$ cat config.mk
export PLATFORM = ihp-sg13g2
export DESIGN_NAME = clk_div_ctrl
export DESIGN_NICKNAME = d
export VERILOG_FILES = /design/src/rtl/clk_div_ctrl.sv
export SDC_FILE = /design/constraint.sdc
export NUM_CORES = 1
export LEC_CHECK = 0
export BUFFER_PORTS_ARGS = -buffer_cell sg13g2_buf_2
export CAP_MARGIN = 20
export CORE_UTILIZATION = 60
export CTS_CLUSTER_DIAMETER = 60
export DETAILED_ROUTE_END_ITERATION = 10
export PLACE_DENSITY = 0.83
export SETUP_SLACK_MARGIN = 0.1
export SLEW_MARGIN = 15
export SYNTH_ARGS = -nofsm -noshare
export SYNTH_HDL_FRONTEND = slang
export SYNTH_SLANG_ARGS = --single-unit
$ cat constraint.sdc
create_clock -name i_clk -period 2.7 [get_ports i_clk]
set_input_delay 0.135 -clock i_clk [delete_from_list [all_inputs] [get_ports i_clk]]
set_output_delay 0.135 -clock i_clk [all_outputs]
set_load 0.1 [all_outputs]
$ cat src/rtl/clk_div_ctrl.sv
// clk_div_ctrl: run-time controller for an integer clock divider with glitch-free reconfiguration
//   i_clk, i_rst_n          system clock, asynchronous active-low reset
//   i_en                    level-sensitive run request
//   i_cfg_valid/o_cfg_ready config handshake; i_cfg_div = period N, i_cfg_high = high phase H
//   o_cfg_err               one-cycle pulse after an invalid config was accepted and dropped
//   o_div_clk, o_tick       registered divided clock and first-high-cycle strobe
//   o_busy                  controller is not idle
module clk_div_ctrl #(
  parameter int CNT_W    = 8,
  parameter int DEF_DIV  = 6,
  parameter int DEF_HIGH = 3
) (
  input  logic             i_clk,
  input  logic             i_rst_n,
  input  logic             i_en,
  input  logic             i_cfg_valid,
  input  logic [CNT_W-1:0] i_cfg_div,
  input  logic [CNT_W-1:0] i_cfg_high,
  output logic             o_cfg_ready,
  output logic             o_cfg_err,
  output logic             o_div_clk,
  output logic             o_tick,
  output logic             o_busy
);
  typedef enum logic [1:0] {IDLE, RUN, PENDING, STOPPING} state_t;
  state_t state;
  logic [CNT_W-1:0] cnt, div, high, sdiv, shigh;
  logic pend, xfer, ok, pe;
  assign o_cfg_ready = (state == IDLE) || (state == RUN);
  assign o_busy = state != IDLE;
  assign xfer = i_cfg_valid && o_cfg_ready;
  assign ok = (i_cfg_div >= CNT_W'(2)) && (i_cfg_high != '0) && (i_cfg_high < i_cfg_div);
  assign pe = cnt == div - CNT_W'(1);
  always_ff @(posedge i_clk or negedge i_rst_n) begin
    if (!i_rst_n) begin
      state <= IDLE;
      cnt <= '0;
      div <= CNT_W'(DEF_DIV);
      high <= CNT_W'(DEF_HIGH);
      sdiv <= '0;
      shigh <= '0;
      pend <= 1'b0;
      o_div_clk <= 1'b0;
      o_tick <= 1'b0;
      o_cfg_err <= 1'b0;
    end else begin
      o_div_clk <= (state != IDLE) && (cnt < high);
      o_tick <= (state != IDLE) && (cnt == '0);
      o_cfg_err <= xfer && !ok;
      if (state == IDLE) begin
        cnt <= '0;
        if (xfer && ok) begin
          div <= i_cfg_div;
          high <= i_cfg_high;
        end
        if (i_en) state <= RUN;
      end else begin
        cnt <= pe ? '0 : cnt + CNT_W'(1);
        // only RUN accepts transfers here, so pend is clear whenever the shadow is written
        if (xfer && ok) begin
          sdiv <= i_cfg_div;
          shigh <= i_cfg_high;
          pend <= 1'b1;
        end
        // a pending shadow is committed at any period boundary, including the final one of a stop
        if (pe && pend) begin
          div <= sdiv;
          high <= shigh;
          pend <= 1'b0;
        end
        if (state == STOPPING) begin
          if (pe) state <= IDLE;
        end else if (!i_en) state <= STOPPING;
        else if (state == RUN && xfer && ok) state <= PENDING;
        else if (state == PENDING && pe) state <= RUN;
      end
    end
  end
endmodule

==> results.md, run 1 <==
* Die Y at 123 µm
* Required @ worst endpoint at 2.78 ns
* CTS resizes at 0
* Setup CP Type: register to register
* Crit Reg-Reg Endpoint: div[4]
* Root buf cell: buf_4
* Largest net degree at the start of global routing at 9
* Non-filler instance count after layout at 333
* DR WL/cell at 23.9 µm
* Hold Crit Start: i_cfg_valid
* Actual slew at the worst max-slew pin at 0.308 ns
* Max VDD drop at 0.00343 V
* Crit end category: register
* Placement row count at 22
* Number of fill cells in the layout at 356
* Worst min path class: input pin to register
* CTS max path bufs at 2
* Vias at 2127
* Final period utilization at 66.6%
* Fmax at 556 MHz
* CTS tree: built
* Reg-to-reg setup timing slack at 0.90 ns
* Reg area at 2250 µm²
* I/O Buffers at 24
* Setup violators final at 0
* Critical path launch point type: register
* Final WL at 7950 µm
* Pre-antenna DRT Iters at 4
* Vias in the first global route at 2186
* Worst skew pair latency at 0.23 ns
* Largest delay share family, worst path: simple AND/OR/NAND/NOR gates
* Worst-path clk slew at 0.05 ns
* CP peak stage delay at 0.25 ns
* Dpl hpwl at 6210 µm
* Combined area of the multi-input logic cells at 2100 µm²
* Starting Density at 63.8%
* WHS Path Cells at 3
* Yosys cell types at 28
* Slowest cell on crit path: nor3_2
* First-pass GRT wire length at 13200 µm
* Hold-fix buffers at CTS at 0
* Die area at 15200 µm²
* CTS Sinks at 46
* Status: complete, no violations
* CTS buffer count at 9
* Gr ovfl total at 0
* Core box area at 7300 µm²
* Worst Path Buf+Inv at 1
* I/O pins at 25
* Fin nets at 353
* CP arrival at 1.87 ns
* Yosys warnings at 1
* DRC at 0
* RD Place Congestion at 0.504
* Fin. Hold Viols at 0
* Power, Total at 2340 µW
* Crit path max fanout at 8
* Syn Nets at 309
* Hold path endpoint: o_cfg_err
* Cell Pwr Density at 461 nW/µm²
* Synth Instances at 289
* Setup Skew at 0.00380 ns
* Post-CTS setup buffer count at 0
* ANT cells at 0
* P&R area growth vs syn at 8.88%
* Post-route ant nets at 0
* Max-Cap Viols at 0
* Static Leak at 0.165 µW
* RSZ-0062 raised after global routing: no
* Register area share after synthesis at 48.4%
* Vias per cell at 6.39
* Reg2reg start: div[2]
* Tapcell Cnt at 0
* Initial drt markers at 152
* Worst-case reg-to-reg path depth at 8
* Rel. slew slack at 87.7%
* Final min period at 1.80 ns
* Chip Width at 123 µm
* Setup total negative slack at 0 ns
* H-tree levels at 3
* Synth Register Bits at 46
* Max-fanout violation count at 0
* Antenna violations before repair at 0
* All-Layer GR Usage at 7.58%
* Layout cell share with drive strength beyond 1 at 10.8%
* Post-Place Cells at 322
* Cell area after synthesis at 4660 µm²
* CP Cell Sequence: nand3b_1, nor4_2, mux2_1, nand3b_1, nor3_2, nor2_1, buf_1, a221oi_1
* Final slew viol count at 0
* Crit path top cell by count: nand3b_1
* Syn Area/Cell at 16.1 µm²
[worst max-delay path by stage]
stage                            start  endpoint  slack [ns]  depth (start not counted)
after floorplan               state[1]    div[7]        1.24                          7
after global placement    i_cfg_div[0]   sdiv[1]        0.96                          9
after detailed placement        div[2]    div[4]        0.96                          8
after CTS                       div[2]    div[4]        0.94                          8
after global routing            div[0]    div[4]        0.71                          8
final                           div[2]    div[4]        0.90                          8
[cells by family (layout without fill, tap and decap cells)]
group | Yosys count | after routing | share of synthesized area, %
AO/OA/AOI/OAI | 49 | 49 | 12.2
XOR/XNOR | 12 | 12 | 3.74
multiplexers | 20 | 20 | 7.79
flip-flops | 46 | 46 | 48.4
AND/OR/NAND/NOR | 110 | 110 | 21.3
buffers and inverters | 52 | 96 | 6.62
[synthesized netlist by cell type]
cell | n | area [µm²]
a22oi_1 | 5 | 54.2
nand4_1 | 1 | 10.9
nor2b_1 | 18 | 163
nor4_1 | 9 | 98.0
xnor2_1 | 7 | 102
inv_1 | 44 | 240
nand3b_1 | 3 | 38.1
or2_1 | 3 | 27.2
nand2_1 | 19 | 138
buf_1 | 5 | 36.3
nand3_1 | 4 | 36.3
a21o_1 | 2 | 25.4
a221oi_1 | 20 | 290
dfrbpq_1 | 46 | 2250
xor2_1 | 5 | 72.6
a21oi_1 | 8 | 72.6
and3_1 | 1 | 12.7
or3_1 | 2 | 25.4
buf_4 | 1 | 14.5
nor2_1 | 22 | 160
nor3_1 | 10 | 90.7
buf_2 | 2 | 18.1
and2_1 | 4 | 36.3
mux2_1 | 20 | 363
nor3_2 | 2 | 32.7
o21ai_1 | 14 | 127
nor4_2 | 1 | 21.8
nand2b_1 | 11 | 99.8
[state kept, by name, indices dropped and copies added (netlist names)]
signal     count
o_cfg_err      1
sdiv           8
o_tick         1
cnt            8
state          2
high           8
shigh          8
pend           1
o_div_clk      1
div            8
[tightest hold or removal path, stage by stage]
cell	delay, ns
buf_2	0.06
nand2_1	0.05
nor4_1	0.05
[metal layers]
layer   track usage (%)  part of all wire [%]  wire length (µm)
Metal4            0.275                   3.8               306
Metal5                0                     0                 0
Metal2             19.4                    51              4070
Metal3             11.7                    45              3570
[cell usage in the layout (no fill, tap or decap), drive strengths merged, types with 2 or more instances in the layout]
cell / count
a221oi: 20
xor2: 5
o21ai: 14
nor2b: 18
or3: 2
nor3: 12
nand2b: 11
xnor2: 7
nand3b: 3
nor4: 10
nor2: 22
inv: 46
mux2: 20
and2: 4
a21oi: 8
dfrbpq: 46
a21o: 2
buf: 50
a22oi: 5
nand2: 19
nand3: 4
or2: 3
[layout make-up]
cell class                 count  share of cell area, %
timing repair buffer          41                   6.72
clock buffer                   9                   2.58
sequential                    46                   44.4
multi-input combinational    191                   41.3
clock inverter                 2                  0.215
inverter                      44                   4.72
[where the power goes]
group          internal, µW  switching [µW]
combinational           305             334
sequential             1290             138
clock                   125             152
total                  1720             624
[through the flow]
stage                     instance area, µm²  setup slack [ns]  utilization, %  hold slack (ns)
after floorplan                         4660              1.24               -            0.231
after global placement                  4930             0.964            67.5            0.282
after detailed placement                4930             0.960            67.5            0.285
after CTS                               5070             0.940            69.4           0.0826
after global routing                    5070             0.709            69.4           0.0731
final                                   5070             0.902            69.4           0.0892
Note: power is estimated with default switching activity, not from simulation.
==> run 2, diff against run 1 <==
Settings changed: ABC_AREA from default to 1, CORE_UTILIZATION 60 to 53, PLACE_DENSITY 0.83 to 0.77.
Clock period 2.7 ns to 1.47 ns, I/O delays scaled along.
==> run 2 against run 1 <==
The flow now finishes with violations (setup timing). Setup slack got worse by 1.0 ns. Die area increased by 10%. Largest power group unchanged. Core utilization decreased by 4.7 points. Largest cell class unchanged.
==> results.md, run 2 <==
* Status: finished, violations left
* Failing checks: setup timing
* Synth Instances at 332 (+15%)
* Hold WS at 0.0380 ns (-0.0512 ns)
* DR WL/cell at 19.4 µm (-19%)
* All-Layer GR Usage at 6.85% (-0.73 points)
* First-pass GRT wire length at 12800 µm (-3.2%)
* Critical path launch point type: register
* Largest net degree at the start of global routing at 9 (unchanged)
* CTS tree: built
* Gr ovfl total at 0 (unchanged)
* CP peak stage delay at 0.21 ns (-0.04 ns)
* Fmax at 627 MHz (+13%)
* Setup ws final at -0.125 ns (-1.03 ns)
* CP arrival at 1.70 ns (-0.17 ns)
* Cell Pwr Density at 894 nW/µm² (+94%)
* Most used DFF post-synth: dfrbpq_1
* Yosys cell types at 27 (-3.6%)
* Slowest cell on crit path: dfrbpq_2
* Synth top area share at 47.8% (-0.52 points)
* Placement row count at 24 (+9.1%)
* Starting Density at 55.5% (-8.3 points)
* RD Place Congestion at 0.515 (+2.1%)
* Final WL at 7940 µm (-0.10%)
* Core box area at 8490 µm² (+16%)
* Setup Skew at 0.00667 ns (+0.00287 ns)
* Antenna violations before repair at 0 (unchanged)
* Metal4 WL at 244 µm (-20%)
* Initial drt markers at 147 (-3.3%)
* Chip Width at 129 µm (+5.0%)
* Commonest non-fill, non-tap cell in the layout: nand2_1
* Largest delay share family, worst path: simple AND/OR/NAND/NOR gates
* Die Y at 129 µm (+5.0%)
* Final min period at 1.60 ns (-0.203 ns)
* Root buf cell: buf_4
* CP Cell Sequence: inv_8, nand3_1, nor2_2, nand3b_1, nand2_1, nand2_1, nand2_1, nand3_1, inv_2, nand4_1, nand2_2, buf_8, buf_1, nor2_2, a21oi_2
* Crit end category: register
* Fin nets at 425 (+20%)
* Dpl hpwl at 6200 µm (-0.30%)
* Syn Area/Cell at 14.2 µm² (-12%)
* Post-Place Cells at 389 (+21%)
* Most frequent cells in the layout: 70 x nand2_1, 44 x buf_1, 43 x dfrbpq_1
* CTS buffer count at 9 (unchanged)
* Crit path top cell by count: nand2_1
* Worst min path class: input pin to asynchronous set/reset pin
* Vias in the first global route at 2231 (+2.1%)
* CTS max path bufs at 2 (unchanged)
* Vias at 2291 (+7.7%)
* Metal2 WL at 4270 µm (+4.8%)
* Synth cell count leaders: 71 x nand2_1, 46 x dfrbpq_1, 42 x nor2_1, 37 x inv_1, 30 x o21ai_1
* Max-fanout violation count at 0 (unchanged)
* Register area share after synthesis at 47.8% (-0.52 points)
* Static Leak at 0.219 µW (+33%)
* Fin. Hold Viols at 0 (unchanged)
* Pre-antenna DRT Iters at 4 (unchanged)
* Crit path max fanout at 7 (-1)
* Cell area after synthesis at 4710 µm² (+1.1%)
* I/O Buffers at 24 (unchanged)
* Actual slew at the worst max-slew pin at 0.238 ns (-0.0702 ns)
* Post-route ant nets at 0 (unchanged)
* RSZ-0062 raised after global routing: yes
* Syn Nets at 352 (+14%)
* Setup violators final at 24 (+24)
* Hold-fix buffers at CTS at 0 (unchanged)
* Worst skew pair latency at 0.23 ns (about the same)
* P&R area growth vs syn at 16.8%
* Max VDD drop at 0.00576 V (+68%)
* DR WL Metal3 at 3400 µm (-4.8%)
* Synth Register Bits at 46 (unchanged)
* I/O pins at 25 (unchanged)
* Top-count cell post-synth: nand2_1
* Synth area leaders: dfrbpq_1 48%, nand2_1 11%, nor2_1 6.5%
* Die area at 16700 µm² (+10%)
* H-tree levels at 3 (unchanged)
* DRC at 0 (unchanged)
* Max-Cap Viols at 0 (unchanged)
* Yosys warnings at 1 (unchanged)
* ANT cells at 0 (unchanged)
* Required @ worst endpoint at 1.58 ns (-1.20 ns)
* Non-filler instance count after layout at 410 (+23%)
* Vias per cell at 5.59 (-13%)
* Setup CP Type: register to register
* Tapcell Cnt at 0 (unchanged)
* Final slew viol count at 0 (unchanged)
* Final period utilization at 109% (+42 points)
* Rel. slew slack at 90.5% (+2.8 points)
* Cell type with the largest total area after synthesis: dfrbpq_1
* Worst-path clk slew at 0.05 ns (about the same)
* CTS Sinks at 46 (unchanged)
* Worst Path Buf+Inv at 4 (+3)
* Layout cell share with drive strength beyond 1 at 19.8% (+8.9 points)
[run 2: cell count changes in the layout (fill, tap and decap cells not counted), sizes merged, moves of 5 or more]
cell,delta
nand2,+60
buf,+37
nor2,+31
mux2,-20
a221oi,-19
o21ai,+16
a21oi,+14
nor2b,-12
nand2b,-9
nor4,-8
inv,-5
nand4,+5
[run 2: worst paths after layout]
path,startpoint,endpoint,slack (ns),cells after the start
worst max-delay path,div[0],high[7],-0.13,15
worst min-delay path,i_rst_n,sdiv[7],0.04,1
worst max register to register,div[0],high[7],-0.13,15
worst min register to register,shigh[0],shigh[0],0.29,2
max in group asynchronous,i_rst_n,high[0],0.93,3
min in group i_clk,i_cfg_div[0],sdiv[0],0.05,3
[run 2: metal layers]
layer / up-vias / track usage [%] / share of wire, %
Metal3: 44 / 11.4 / 43
Metal2: 978 / 16.6 / 54
Metal5: - / 0 / 0.35
Metal1: 1265 / - / -
Metal4: 4 / 0 / 3.1
[run 2: final cells by class]
type,count,area [µm²]
fillers,445,2990
clock inverters,2,10.9
repair buffers,73,711
clock buffers,14,167
multi-input cells,236,2130
flip-flops and latches,46,2260
inverters,39,227
[run 2: kinds of logic (layout without fill, tap and decap cells)]
family          count (synthesis)  after routing  synth area share [%]
simple gates                  167            167                  29.1
xor+xnor                        5              5                  1.54
buf+inv                        50            128                  7.55
compound gates                 64             64                  13.9
flops                          46             46                  47.8
[run 2: metrics by stage]
stage               TNS (ns)  utilization (%)  power [µW]  worst slack (ns)  cell area (µm²)
finish                 -1.91             64.8        4920            -0.125             5500
global route           -5.39             64.8        5240            -0.259             5500
CTS                    -1.54             63.2        4860            -0.110             5370
detailed placement     -1.58             60.7        4280            -0.118             5150
global placement      -0.294             60.7        4210           -0.0310             5150
floorplan                  0                -        3840            0.0570             4720
[run 2: repair_timing]
action / in CTS / in global routing
endpoints found under the setup margin: 26 / 27
resized for setup: 6 / 10
setup buffers: 0 / 5
pin swaps: 2 / 6
[run 2: power by group]
part           internal (µW)  switching [µW]
combinational            708            1020
clock                    267             281
sequential              2400             240
==> run 3, diff against run 2 <==
Settings changed: CORE_UTILIZATION 53 to 55, CTS_BUF_LIST from default to sg13g2_buf_8, PLACE_DENSITY 0.77 to 0.8.
==> run 3 against run 2 <==
The run still ends with setup timing unresolved. Count of clock-buffer cells in the layout is 5 lower. Fmax is 2.8% lower. Die area shrank 2.7%. Sequential power is essentially flat. Total power is 7.1% higher. Critical path type unchanged.
==> results.md, run 3 (same netlist as run 2, synthesis figures left out) <==
* Status: finished, violations left
* Failing checks: setup timing
* CTS tree: built
* Core box area at 8360 µm² (-1.5%)
* I/O pins at 25 (unchanged)
* Reg area at 2260 µm² (unchanged)
* Setup total negative slack at -2.65 ns (-0.736 ns)
* Hold WS at 0.103 ns (+0.0649 ns)
* Placement row count at 24 (unchanged)
* Dpl hpwl at 6210 µm (+0.22%)
* Critical path launch point type: register
* Die Y at 128 µm (-1.3%)
* RD Place Congestion at 0.521 (+1.0%)
* Metal4 WL at 279 µm (+14%)
* Pre-antenna DRT Iters at 5 (+1)
* Largest net degree at the start of global routing at 9 (unchanged)
* P&R area growth vs syn at 21.8%
* Max-fanout violation count at 0 (unchanged)
* Max VDD drop at 0.0167 V (+190%)
* Metal2 WL at 4530 µm (+6.1%)
* Fin. Hold Viols at 0 (unchanged)
* Vias in the first global route at 2283 (+2.3%)
* Antenna violations before repair at 0 (unchanged)
* Max-Cap Viols at 0 (unchanged)
* Vias per cell at 5.67 (+1.5%)
* Crit path max fanout at 8 (+1)
* RSZ-0062 raised after global routing: yes
* First-pass GRT wire length at 13000 µm (+2.1%)
* Fin nets at 430 (+1.2%)
* Worst min path class: input pin to register
* Cell Pwr Density at 919 nW/µm² (+2.8%)
* CTS Sinks at 46 (unchanged)
* Gr ovfl total at 0 (unchanged)
* Final period utilization at 112% (+3.1 points)
* Die area at 16300 µm² (-2.7%)
* Crit end category: register
* Final min period at 1.64 ns (+0.0457 ns)
* Actual slew at the worst max-slew pin at 0.247 ns (+0.00898 ns)
* Worst skew pair latency at 0.17 ns (-0.06 ns)
* CTS buffer count at 9 (unchanged)
* Setup Skew at 0.00620 ns (-0.000476 ns)
* Chip Width at 128 µm (-1.3%)
* Power, Total at 5270 µW (+7.1%)
* DR WL/cell at 19.9 µm (+2.8%)
* Layout cell share with drive strength beyond 1 at 21.7% (+1.9 points)
* Setup violators final at 25 (+4.2%)
* Required @ worst endpoint at 1.50 ns (-0.08 ns)
* Rel. slew slack at 90.2% (-0.36 points)
* I/O Buffers at 24 (unchanged)
* Initial drt markers at 129 (-12%)
* Setup ws final at -0.171 ns (-0.0457 ns)
* Tapcell Cnt at 0 (unchanged)
* Hold-fix buffers at CTS at 0 (unchanged)
* Commonest non-fill, non-tap cell in the layout: nand2_1
* Post-route ant nets at 0 (unchanged)
* Final slew viol count at 0 (unchanged)
* Most frequent cells in the layout: 66 x nand2_1, 43 x inv_1, 43 x dfrbpq_1
* Fmax at 609 MHz (-2.8%)
* Vias at 2353 (+2.7%)
* Combined area of the multi-input logic cells at 2140 µm² (+0.51%)
* ANT cells at 0 (unchanged)
* Root buf cell: buf_8
* CTS max path bufs at 2 (unchanged)
* Number of fill cells in the layout at 413 (-7.2%)
* Worst-path clk slew at 0.03 ns (-0.02 ns)
* Static Leak at 0.203 µW (-7.2%)
* CP arrival at 1.68 ns (-0.02 ns)
* Starting Density at 56.3% (+0.87 points)
* All-Layer GR Usage at 7.00% (+0.16 points)
* Final WL at 8260 µm (+4.1%)
* DRC at 0 (unchanged)
* Max Used Layer: Metal4
* DR WL Metal3 at 3450 µm (+1.6%)
* Setup CP Type: register to register
* Final Util at 68.6% (+3.8 points)
* H-tree levels at 3 (unchanged)
==> run 3: layout make-up <==
cell class / count / share of cell area, %
Clock buffer: 9 / 3.70
Clock inverter: 7 / 0.664
Inverter: 39 / 3.99
Multi-Input combinational cell: 236 / 37.3
Sequential cell: 46 / 39.4
Timing Repair Buffer: 78 / 15.0
==> run 3: repair_timing <==
action | 4_1_cts | 5_1_grt
setup buffers | 3 | 1
pin swaps | 2 | 3
hold endpoints to repair | 0 | 0
gates resized for setup | 13 | 9
endpoints found under the setup margin | 26 | 27
==> run 3: path summary, 6_finish.rpt <==
path / from / end / slack [ns] / cells past startpoint
max: div[0] / div[3] / -0.17 / 15
min: i_cfg_div[0] / sdiv[0] / 0.10 / 3
max reg2reg: div[0] / div[3] / -0.17 / 15
min reg2reg: sdiv[5] / sdiv[5] / 0.29 / 2
max in group asynchronous: i_rst_n / div[1] / 0.88 / 3
min in group asynchronous: i_rst_n / o_cfg_err / 0.14 / 1
==> run 3: report_power, final <==
part | internal (µW) | switching [µW]
sequential | 2410 | 243
combinational | 762 | 1070
clock | 464 | 317
total | 3640 | 1630
==> run 3: per-layer routing <==
metal   global-route usage [%]  vias to the layer above
Metal1                       -                     1271
Metal2                    18.1                     1027
Metal3                    10.8                       55
Metal4                       0                        0
Metal5                       0                        -
==> run 3: through the flow <==
| step | worst slack [ns] | std cells | instance area, µm² |
|---|---|---|---|
| floorplan | 0.0570 | 332 | 4720 |
| global placement | -0.0301 | 395 | 5250 |
| detailed placement | -0.117 | 395 | 5250 |
| CTS | -0.0963 | 414 | 5650 |
| global route | -0.279 | 415 | 5740 |
| finish | -0.171 | 415 | 5740 |
==> run 3: worst max-delay path: stages, from the launching register on <==
cell and delay (ns):
dfrbpq_2 0.20, inv_8 0.03, nand3_1 0.16, nor2_2 0.13, nand2_2 0.10, nor2_2 0.07, nand2b_2 0.07, xor2_1 0.10
nand2_2 0.07, inv_2 0.04, nand4_1 0.17, nand2_2 0.09, buf_8 0.11, buf_1 0.08, nand2_2 0.05, o21ai_1 0.04
